$ cat src/rtl/stm32_bus_master.sv
// Initiator side of the STM32 <-> DDC 4-bit nibble bus: one request at a time,
// drives sync/nibbles for writes and assembles responder nibbles for reads.
module stm32_bus_master #(
  parameter int READ_LATENCY = 2,
  parameter int GAP_CYCLES   = 1
) (
  input  logic        clk_in,
  input  logic        reset_n,
  input  logic        req_valid,
  output logic        req_ready,
  input  logic [2:0]  req_cmd,
  input  logic        req_tx,
  input  logic        req_preamp,
  input  logic [21:0] req_freq,
  input  logic [15:0] req_i,
  input  logic [15:0] req_q,
  output logic        sync_out,
  output logic [3:0]  data_out,
  input  logic [3:0]  bus_in,
  output logic [15:0] rx_i,
  output logic [15:0] rx_q,
  output logic        rx_valid,
  output logic        adc_otr,
  output logic        status_valid,
  output logic        done,
  output logic        done_err
);

  typedef enum logic [2:0] {S_IDLE, S_SYNC, S_WR, S_RD, S_DONE, S_GAP} state_t;

  localparam logic [2:0] CMD_SET    = 3'd1;
  localparam logic [2:0] CMD_STATUS = 3'd2;
  localparam logic [2:0] CMD_TX     = 3'd3;
  localparam logic [2:0] CMD_RX     = 3'd4;
  localparam logic [3:0] RD_FIRST   = 4'(READ_LATENCY - 1);
  localparam logic [3:0] RX_LAST    = 4'(READ_LATENCY + 6);
  localparam logic [3:0] GAP_LAST   = 4'(GAP_CYCLES - 1);

  state_t      state, state_nxt;
  logic [3:0]  cnt, cnt_nxt;
  logic [2:0]  cmd_q, cmd_nxt;
  logic [31:0] pay, pay_nxt;
  logic [31:0] samp;
  logic [3:0]  wr_last;
  logic        sync_nxt, rx_valid_nxt, adc_nxt, stat_v_nxt, done_nxt, err_nxt;
  logic [3:0]  data_nxt;
  logic [15:0] rx_i_nxt, rx_q_nxt;

  assign req_ready = (state == S_IDLE);

  // pay is the outgoing nibble shifter for writes and the incoming one for reads
  always_comb begin
    state_nxt    = state;
    cnt_nxt      = cnt + 4'd1;
    cmd_nxt      = cmd_q;
    pay_nxt      = pay;
    sync_nxt     = 1'b0;
    data_nxt     = 4'h0;
    rx_i_nxt     = rx_i;
    rx_q_nxt     = rx_q;
    rx_valid_nxt = 1'b0;
    adc_nxt      = adc_otr;
    stat_v_nxt   = 1'b0;
    done_nxt     = 1'b0;
    err_nxt      = 1'b0;
    samp         = {pay[27:0], bus_in};
    wr_last      = (cmd_q == CMD_SET) ? 4'd6 : 4'd7;

    case (state)
      S_IDLE: begin
        cnt_nxt = 4'd0;
        if (req_valid) begin
          cmd_nxt = req_cmd;
          case (req_cmd)
            CMD_SET: pay_nxt = {req_tx, req_preamp, 4'b0000, req_freq, 4'b0000};
            CMD_TX:  pay_nxt = {req_q, req_i};
            default: pay_nxt = 32'h0;
          endcase
          if (req_cmd >= CMD_SET && req_cmd <= CMD_RX) begin
            state_nxt = S_SYNC;
            sync_nxt  = 1'b1;
            data_nxt  = {1'b0, req_cmd};
          end else begin
            state_nxt = S_DONE;
            done_nxt  = 1'b1;
            err_nxt   = 1'b1;
          end
        end
      end
      S_SYNC: begin
        cnt_nxt = 4'd0;
        if (cmd_q == CMD_SET || cmd_q == CMD_TX) begin
          state_nxt = S_WR;
          data_nxt  = pay[31:28];
          pay_nxt   = pay << 4;
        end else begin
          state_nxt = S_RD;
        end
      end
      S_WR: begin
        if (cnt == wr_last) begin
          state_nxt = S_DONE;
          done_nxt  = 1'b1;
        end else begin
          data_nxt = pay[31:28];
          pay_nxt  = pay << 4;
        end
      end
      S_RD: begin
        if (cnt >= RD_FIRST) pay_nxt = samp;
        if (cmd_q == CMD_STATUS && cnt == RD_FIRST) begin
          state_nxt  = S_DONE;
          adc_nxt    = bus_in[0];
          stat_v_nxt = 1'b1;
          done_nxt   = 1'b1;
        end else if (cmd_q == CMD_RX && cnt == RX_LAST) begin
          state_nxt    = S_DONE;
          rx_q_nxt     = samp[31:16];
          rx_i_nxt     = samp[15:0];
          rx_valid_nxt = 1'b1;
          done_nxt     = 1'b1;
        end
      end
      S_DONE: begin
        state_nxt = S_GAP;
        cnt_nxt   = 4'd0;
      end
      S_GAP: begin
        if (cnt == GAP_LAST) state_nxt = S_IDLE;
      end
      default: state_nxt = S_IDLE;
    endcase
  end

  always_ff @(posedge clk_in or negedge reset_n) begin
    if (!reset_n) begin
      state        <= S_IDLE;
      cnt          <= 4'd0;
      cmd_q        <= 3'd0;
      pay          <= 32'h0;
      sync_out     <= 1'b0;
      data_out     <= 4'h0;
      rx_i         <= 16'h0;
      rx_q         <= 16'h0;
      rx_valid     <= 1'b0;
      adc_otr      <= 1'b0;
      status_valid <= 1'b0;
      done         <= 1'b0;
      done_err     <= 1'b0;
    end else begin
      state        <= state_nxt;
      cnt          <= cnt_nxt;
      cmd_q        <= cmd_nxt;
      pay          <= pay_nxt;
      sync_out     <= sync_nxt;
      data_out     <= data_nxt;
      rx_i         <= rx_i_nxt;
      rx_q         <= rx_q_nxt;
      rx_valid     <= rx_valid_nxt;
      adc_otr      <= adc_nxt;
      status_valid <= stat_v_nxt;
      done         <= done_nxt;
      done_err     <= err_nxt;
    end
  end

endmodule
$ cat config.mk
export PLATFORM = asap7
export DESIGN_NAME = stm32_bus_master
export DESIGN_NICKNAME = d
export VERILOG_FILES = /design/src/rtl/stm32_bus_master.sv
export SDC_FILE = /design/constraint.sdc
export NUM_CORES = 1
export LEC_CHECK = 0
export ABC_AREA = 1
export CORE_ASPECT_RATIO = 0.5
export CORE_MARGIN = 1.5
export CORE_UTILIZATION = 69
export CORNER = TC
export CTS_CLUSTER_SIZE = 20
export DETAILED_ROUTE_END_ITERATION = 7
export DONT_BUFFER_PORTS = 1
export GPL_TIMING_DRIVEN = 0
export PLACE_DENSITY = 0.88
export REMOVE_ABC_BUFFERS = 1
export SLEW_MARGIN = 10
export SYNTH_ARGS = -nofsm -noshare
export SYNTH_HDL_FRONTEND = slang
export SYNTH_SLANG_ARGS = --single-unit
$ cat constraint.sdc
# times in ps, capacitances in fF
create_clock -name clk_in -period 567 [get_ports clk_in]
set_clock_uncertainty 10 [all_clocks]
set_input_delay 28.35 -clock clk_in [delete_from_list [all_inputs] [get_ports clk_in]]
set_output_delay 28.35 -clock clk_in [all_outputs]
set_load 10 [all_outputs]
==> run_results.csv, run 1 <==
group,metric,value,unit
pwr,vdd_drop_max,4.47,mV
synth,synth_area,77.9,sq um
setup_path,start_kind,"flip-flop",
drt,drcViolationCount,0,
sta,rsz0062_at_grt,"false",
clock_tree,cts_buffers,9,
clock_tree,cts_tree,"built",
sta,setup_slack,69.3,ps
synth,yosysWarnings,1,
setup_path,crit_fanout,37,
synth,synth_cells,590,
sta,fin_hold_ws,5.95,ps
drt,vias,5875,
global_route,gr-total-overflow,0,
synth,ys_ff_latch,84,
setup_path,worstPathArrival,547,ps
worst_hold_path,hold_end,"rx_i[1]",
sta,period_minus_slack,498,ps
finish,fin_cells,866,
drt,drt_iter0_drc,130,
run_status,status,"completed",
worst_hold_path,hp-class,"in2reg",
finish,antenna_cells,0,
floorplan,io_pins,109,
global_route,grt_usage,0.116,
pwr,switching_share,0.495,
sta,tns,0,ps
setup_path,r2r-start,"state[0]",
global_route,grt_pass1_wl,2810,microns
finish,layout_common_cells,"BUFx2 (134), INVx1 (98), NAND2x1 (93)",
placement,place_ws,88.0,ps
sta,slew_headroom,0.193,
synth,yosysTopAreaCell,"DFFASRHQNx1",
finish,nets,873,
setup_path,critPathKind,"reg2reg",
global_route,grt_pass1_vias,5595,
clock_tree,postCtsSetupRepairBufs,0,
setup_path,crit_chain,"NAND2x2 -> NOR2x2 -> NAND2x2 -> NAND2x1 -> NOR2x2 -> INVx4 -> OAI21x1 -> NAND2x1",
placement,dp_hpwl,1130,microns
placement,port-buffer-count,0,
setup_path,critPathBufInv,1,
setup_path,crit_slowest_cell,"NOR2x2",
synth,synth.yosys.seq_area_share,0.409,
synth,synth_cell_types,24,
sta,setup_viol,0,
sta,fmax,2010,MHz
placement,dp_cells,714,
finish,final_common_cell,"BUFx2",
floorplan,die_area,189,sq um
setup_path,cp.required,616,ps
sta,drv_slew,0,
pwr,power_frac_seq,0.282,
finish,seq_area,31.8,sq um
finish,multi_input_area,38.8,sq um
finish,layout-drive-gt1-share,0.236,
worst_hold_path,min_from,"bus_in[1]",
sta,fin_crit_sh,0.878,
setup_path,startpoint,"state[0]",
pwr,p_int,382,uW
clock_tree,clk_latency,65,ps
synth,synth.top_cells.by_area,"DFFASRHQNx1 (41%), NAND2x1 (10%), NAND3x1 (10%), NOR2x1 (9.8%), OAI21x1 (5.8%)",
clock_tree,htreeDepth,3,
clock_tree,clock_path_buffers,2,
setup_path,critPathMaxStageDelay,105,ps
setup_path,cp-end-kind,"flip-flop",
pwr,power_frac_clock,0.172,
drt,vias_per_cell,6.78,
finish,area_growth,22.7,%
setup_path,crit_family,"simple AND/OR/NAND/NOR gates",
setup_path,timing.rr.end,"pay[19]",
drt,routedWlPerCell,2.01,microns
synth,syn_avg_cell_area,0.132,sq um
pwr,p_per_area,7910,nW/um^2
clock_tree,clkSinkCount,84,
drt,ant_nets,0,
worst_hold_path,hold_path_depth,4,
finish,nFillCells,415,
floorplan,core,109,sq um
pwr,leakage,0.0741,uW
floorplan,rows,27,
pwr,p_sw,374,uW
setup_path,r2r_slack,69,ps
floorplan,initial_core_util,0.712,
sta,finalHoldViolCount,0,
placement,gp_congestion,0.567,
global_route,grt_max_degree,85,
clock_tree,cts_root_buffer,"BUFx4",
clock_tree,clk_pin_slew,25,ps
pwr,p_comb_frac,0.547,
synth,synth_top_area_share,0.409,
drt,wirelength,1740,microns
job,cap_violations,0,
sta,worst_pin_slew,258,ps
floorplan,die_h,10.5,microns
drt,drt_first_pass_iters,4,
floorplan,die_x,18.0,microns
setup_path,reg2regPathDepth,8,
clock_tree,ctsHoldBuffers,135,
-- per-stage QoR --
stage / power, uW / area, sq um / utilization
after floorplan: 515 / 79.0 / -
after global placement: 551 / 80.5 / 0.736
after detailed placement: 571 / 83.3 / 0.761
after CTS: 748 / 95.5 / 0.872
after global routing: 782 / 95.5 / 0.873
final: 756 / 95.5 / 0.873
-- cell type report --
class                      instances  area share
tie                               84      0.0385
clock inverter                     1    0.000763
clock buffer                      15      0.0218
multi-input combinational        371       0.406
inverter                         103      0.0484
timing repair buffer             154       0.135
sequential                        84       0.333
tap                               54      0.0165
-- power groups by stage --
stage	sequential, uW	clock [uW]	combinational (uW)
floorplan	212	0	303
finish	213	130	413
CTS	212	130	405
global route	215	136	431
global placement	215	0	336
detailed placement	216	0	355
-- layer usage --
metal | wire length [microns] | global-route usage
M2 | 535 | 0.252
M3 | 863 | 0.237
M4 | 252 | 0.0397
M5 | 93 | 0.0378
M6 | 0 | 0
M7 | 0 | 0
-- state kept, by name, indices dropped and copies added (netlist names) --
| register | count |
|---|---|
| adc_otr | 1 |
| cmd_q | 3 |
| cnt | 4 |
| data_out | 4 |
| done | 1 |
| done_err | 1 |
| pay | 32 |
| rx_i | 16 |
| rx_q | 16 |
| rx_valid | 1 |
| state | 3 |
| status_valid | 1 |
| sync_out | 1 |
-- synthesized netlist by cell type --
library cell	number
AO21x1	45
AOI21x1	29
BUFx3	11
INVx4	1
OA31x2	1
NAND3x1	50
INVx3	1
BUFx2	18
INVx1	98
OR3x1	2
NAND2x2	3
BUFx6f	2
DFFASRHQNx1	84
OA21x2	2
NOR2x1	87
OAI21x1	39
XOR2x2	1
NOR3x1	2
TIEHIx1	1
INVx2	3
NOR2x2	3
AND3x1	7
AND2x2	7
NAND2x1	93
-- tightest hold or removal path, cell delays in order --
cell and delay, ps:
BUFx2 15, BUFx2 18, AO21x1 20, BUFx2 17
-- worst max-delay path by stage --
stage | cells past startpoint | slack, ps | to
2_1_floorplan | 6 | 12 | pay[15]
3_3_place_gp | 6 | -86 | pay[4]
3_5_place_dp | 8 | 88 | pay[12]
4_1_cts | 8 | 81 | pay[0]
5_1_grt | 8 | 57 | pay[0]
6_report | 8 | 69 | pay[19]
-- cell families (layout without fill, tap and decap cells) --
kind of cell | count (synthesis) | count (layout) | synth area share
buf+inv | 134 | 273 | 0.0923
simple gates | 254 | 254 | 0.338
xor+xnor | 1 | 1 | 0.00206
other cells | 1 | 84 | 0.000562
compound gates | 116 | 116 | 0.158
flops | 84 | 84 | 0.409
Note: power is estimated with default switching activity, not from simulation.
==> inputs of run 2 (changes only) <==
--- a/config.mk
+++ b/config.mk
@@ -6,7 +6,7 @@
 export NUM_CORES = 1
 export LEC_CHECK = 0
 export ABC_AREA = 1
-export CORE_ASPECT_RATIO = 0.5
+export CORE_ASPECT_RATIO = 0.6
 export CORE_MARGIN = 1.5
 export CORE_UTILIZATION = 69
 export CORNER = TC
==> run 2 against run 1 <==
Sequential share of layout area grew 0.11 points. Core utilization shrank 1.3 points. Sequential power about the same. Final cell count is 0.35% higher. Largest cell class unchanged. Highest routed layer unchanged.
==> run_results.csv, run 2 (synthesized netlist as in run 1, its figures left out) <==
group,metric,value,unit
run_status,status,"completed",
clock_tree,clk_latency,64,ps
pwr,power_frac_clock,0.153,
finish,nFillCells,456,
sta,period_minus_slack,505,ps
placement,gp_congestion,0.559,
clock_tree,cts_buffers,9,
setup_path,r2r_slack,62,ps
pwr,p_int,366,uW
placement,dp_cells,720,
finish,regMostFlops,"pay",
placement,port-buffer-count,0,
worst_hold_path,hold_path_depth,4,
pwr,p_sw,371,uW
sta,rsz0062_at_grt,"false",
drt,drt_first_pass_iters,4,
floorplan,die_x,16.7,microns
finish,layout_common_cells,"BUFx2 (135), INVx1 (98), NAND2x1 (93)",
floorplan,rows,30,
drt,drt_iter0_drc,96,
clock_tree,clk_pin_slew,24,ps
finish,layout-drive-gt1-share,0.234,
floorplan,io_pins,109,
sta,fmax,1980,MHz
finish,largest_registers,"pay x32, rx_i x16, rx_q x16",
drt,vias,5805,
clock_tree,cts_root_buffer,"BUFx4",
setup_path,start_kind,"flip-flop",
setup_path,startpoint,"state[0]",
finish,nets,871,
finish,layout.core_utilization,0.860,
pwr,p_per_area,7740,nW/um^2
setup_path,reg2regPathDepth,8,
finish,area_growth,22.3,%
finish,antenna_cells,0,
drt,vias_per_cell,6.68,
pwr,leakage,0.0735,uW
floorplan,die_area,188,sq um
pwr,switching_share,0.503,
drt,routedWlPerCell,2.02,microns
setup_path,critPathMaxStageDelay,104,ps
global_route,grt_usage,0.117,
sta,finalHoldViolCount,0,
sta,setup_viol,0,
setup_path,cp-end-kind,"flip-flop",
floorplan,initial_core_util,0.704,
setup_path,critPathKind,"reg2reg",
floorplan,die_h,11.2,microns
placement,dp_hpwl,1180,microns
sta,fin_crit_sh,0.890,
setup_path,critPathBufInv,1,
worst_hold_path,hold_end,"pay[28]",
job,cap_violations,0,
sta,slew_headroom,0.190,
drt,ant_nets,0,
drt,wirelength,1760,microns
setup_path,worstPathArrival,551,ps
setup_path,crit_slowest_cell,"NOR2x2",
sta,fin_hold_ws,4.19,ps
sta,drv_slew,0,
finish,final_common_cell,"BUFx2",
worst_hold_path,min_from,"req_q[12]",
setup_path,r2r-start,"state[0]",
global_route,grt_pass1_vias,5567,
finish,fin_cells,869,
clock_tree,cts_tree,"built",
setup_path,crit_chain,"NAND2x2 -> NOR2x2 -> NAND2x2 -> NAND2x1 -> NOR2x2 -> INVx4 -> OAI21x1 -> NAND2x1",
pwr,power_frac_seq,0.289,
clock_tree,clkSinkCount,84,
pwr,p_comb_frac,0.558,
global_route,grt_max_degree,85,
setup_path,crit_family,"simple AND/OR/NAND/NOR gates",
sta,worst_pin_slew,259,ps
clock_tree,ctsHoldBuffers,133,
drt,drcViolationCount,0,
setup_path,timing.rr.end,"pay[4]",
floorplan,core,111,sq um
clock_tree,htreeDepth,3,
finish,largest_register_ffs,32,
clock_tree,clock_path_buffers,2,
setup_path,cp.required,613,ps
clock_tree,postCtsSetupRepairBufs,0,
global_route,gr-total-overflow,0,
pwr,vdd_drop_max,3.74,mV
global_route,grt_pass1_wl,2830,microns
worst_hold_path,hp-class,"in2reg",
setup_path,crit_fanout,37,
## run 2: changes by cell type in the layout (fill, tap and decap cells not counted), sizes merged
| cell | before | now |
|---|---|---|
| BUF | 169 | 167 |
| INV | 104 | 103 |
## run 2: worst reg2reg max path, delay by kind of cell (launching register included)
| kind | cells | stage delay (ps) |
|---|---|---|
| and+or+nand+nor | 6 | 242 |
| DFF | 1 | 93 |
| AOI/OAI and AO/OA | 1 | 42 |
| buffers and inverters | 1 | 111 |
## run 2: metal layers
layer  global-route usage  vias up  wire length (microns)
M1                      -     2161                      -
M7                      0        -                      0
M3                  0.241      485                    868
M2                  0.262     3103                    592
M5                 0.0259        0                     55
M4                 0.0390       56                    242
M6                      0        0                      0
## run 2: through the flow
| stage | total power [uW] | worst slack (ps) | setup TNS (ps) | instance area (sq um) |
|---|---|---|---|---|
| 3_5_place_dp | 572 | 83.8 | 0 | 83.5 |
| 3_3_place_gp | 551 | -87.4 | -2366 | 80.7 |
| 4_1_cts | 730 | 78.2 | 0 | 95.1 |
| 2_1_floorplan | 515 | 11.8 | 0 | 79.0 |
| 6_report | 737 | 62.3 | 0 | 95.2 |
| 5_1_grt | 761 | 54.1 | 0 | 95.2 |
## run 2: power groups by stage
stage | registers [uW] | logic (uW) | clock network [uW]
after floorplan | 212 | 303 | 0
after global placement | 215 | 336 | 0
after detailed placement | 217 | 356 | 0
after CTS | 213 | 405 | 113
after global routing | 215 | 428 | 117
final | 213 | 411 | 113
## run 2: layout make-up
cell class	instances	area [sq um]	area share
multi-input combinational	371	38.8	0.408
sequential	84	31.8	0.334
timing repair buffer	152	12.8	0.134
inverter	103	4.62	0.0485
tie	84	3.67	0.0386
clock buffer	15	1.75	0.0184
tap	60	1.75	0.0184
## run 2: how the worst max path moves through the flow
stage	cells after the start	slack, ps	endpoint
2_1_floorplan	6	12	pay[15]
3_3_place_gp	6	-87	pay[10]
3_5_place_dp	8	84	pay[24]
4_1_cts	8	78	pay[21]
5_1_grt	8	54	pay[20]
6_report	8	62	pay[4]
==> inputs of run 3 (changes only) <==
==> constraint.sdc (replaced) <==
# times in ps, capacitances in fF
create_clock -name clk_in -period 640 [get_ports clk_in]
set_clock_uncertainty 10 [all_clocks]
set_input_delay 32 -clock clk_in [delete_from_list [all_inputs] [get_ports clk_in]]
set_output_delay 32 -clock clk_in [all_outputs]
set_load 10 [all_outputs]
==> run 3 against run 2 <==
Worst setup slack improved by 65 ps. Global-route usage about the same. Final cell count decreased by 0.46%. Fmax decreased by 1.5%. Critical endpoint is now pay[20]. Clock power decreased by 12%. Register-to-register slack improved by 65 ps. Combinational power decreased by 12%.
==> run_results.csv, run 3 (synthesized netlist as in run 1, its figures left out) <==
group,metric,value,unit
run_status,status,"completed",
floorplan,rows,30,
setup_path,critPathKind,"reg2reg",
floorplan,core,111,sq um
drt,drt_first_pass_iters,4,
finish,nets,867,
global_route,grt_usage,0.117,
pwr,vdd_drop_max,3.34,mV
finish,area_growth,21.9,%
floorplan,die_h,11.2,microns
sta,setup_slack,128,ps
setup_path,crit_chain,"NAND2x2 -> NOR2x2 -> NAND2x2 -> NAND2x1 -> NOR2x2 -> INVx4 -> OAI21x1 -> NAND2x1",
setup_path,start_kind,"flip-flop",
drt,vias_per_cell,6.75,
setup_path,cp.required,687,ps
finish,largest_registers,"pay x32, rx_i x16, rx_q x16",
setup_path,crit_fanout,37,
global_route,grt_max_degree,85,
pwr,leakage,0.0729,uW
sta,tns,0,ps
drt,top_layer_used,"M5",
setup_path,critPathMaxStageDelay,105,ps
sta,finalHoldViolCount,0,
finish,regMostFlops,"pay",
clock_tree,cts_tree,"built",
placement,gp_congestion,0.559,
sta,period_minus_slack,512,ps
drt,drt-m2-wl,587,microns
finish,largest_register_ffs,32,
pwr,p_per_area,6870,nW/um^2
drt,drcViolationCount,0,
floorplan,die_area,188,sq um
setup_path,startpoint,"state[0]",
clock_tree,clock_path_buffers,2,
placement,port-buffer-count,0,
clock_tree,clkSinkCount,84,
floorplan,io_pins,109,
drt,drt_iter0_drc,124,
setup_path,r2r-start,"state[0]",
drt,ant_nets,0,
sta,fmax,1950,MHz
worst_hold_path,hp-class,"in2reg",
sta,fin_hold_ws,3.36,ps
sta,setup_viol,0,
finish,layout_common_cells,"BUFx2 (131), INVx1 (98), NAND2x1 (93)",
setup_path,cp-end-kind,"flip-flop",
floorplan,die_x,16.7,microns
drt,vias,5842,
sta,worst_pin_slew,265,ps
placement,place_ws,157,ps
pwr,totalPowerFinal,652,uW
sta,fin_crit_sh,0.801,
setup_path,reg2regPathDepth,8,
sta,drv_slew,0,
setup_path,crit_slowest_cell,"NOR2x2",
drt,routedWlPerCell,2.05,microns
setup_path,worstPathArrival,559,ps
sta,slew_headroom,0.172,
finish,layout.core_utilization,0.858,
finish,final_common_cell,"BUFx2",
sta,rsz0062_at_grt,"false",
global_route,grt_pass1_vias,5548,
worst_hold_path,hold_path_depth,5,
drt,wirelength,1770,microns
drt,m4WireLength,247,microns
finish,antenna_cells,0,
clock_tree,clk_latency,64,ps
placement,dp_hpwl,1180,microns
clock_tree,postCtsSetupRepairBufs,0,
clock_tree,clk_pin_slew,25,ps
global_route,gr-total-overflow,0,
clock_tree,cts_buffers,9,
drt,dr_wl_m3,881,microns
floorplan,initial_core_util,0.704,
clock_tree,htreeDepth,3,
job,cap_violations,0,
clock_tree,cts_root_buffer,"BUFx4",
global_route,grt_pass1_wl,2820,microns
worst_hold_path,min_from,"req_freq[16]",
finish,layout-drive-gt1-share,0.230,
[run 3: changes by cell type in the layout (fill, tap and decap cells not counted)]
cell | before | now
BUFx2 | 135 | 131
[run 3: layer usage]
| metal | vias to the layer above | global-route usage |
|---|---|---|
| M1 | 2153 | - |
| M2 | 3119 | 0.261 |
| M3 | 507 | 0.243 |
| M4 | 63 | 0.0386 |
| M5 | 0 | 0.0263 |
| M6 | 0 | 0 |
| M7 | - | 0 |
[run 3: final timing paths]
check                               to  slack (ps)
min in group asynchronous      rx_i[0]          12
max in group asynchronous     rx_q[15]         541
setup reg to reg               pay[20]         128
setup / recovery               pay[20]         128
hold reg to reg            data_out[2]          46
hold / removal                 pay[20]           3
[run 3: worst max-delay path, delay by kind of cell, from the launching register on]
family	cells	cell delay, ps
simple gates	6	238
buf+inv	1	98
flops	1	93
compound gates	1	37
[run 3: layout make-up]
type,instances,area (sq um)
inverters,103,4.62
clock buffers,15,1.75
tie cells,84,3.67
flip-flops and latches,84,31.8
well taps,60,1.75
fillers,457,15.7
repair buffers,148,12.5
multi-input cells,371,38.8
[run 3: stage by stage]
step | instance area (sq um) | cells
final | 94.9 | 865
after global routing | 94.9 | 865
after CTS | 94.8 | 863
after detailed placement | 83.5 | 720
after global placement | 80.7 | 702
after floorplan | 79.0 | 642
[run 3: power by group]
part | leakage [uW] | switching (uW) | internal (uW) | total, uW
Clock | 0.00220 | 50.6 | 49.4 | 100
Combinational | 0.0584 | 245 | 118 | 363
Sequential | 0.0123 | 33.5 | 155 | 189
[run 3: what timing repair did]
action                                  in CTS  in global routing
hold buffers                               128                  2
endpoints found under the setup margin       0                  0
hold endpoints to repair                   129                  7
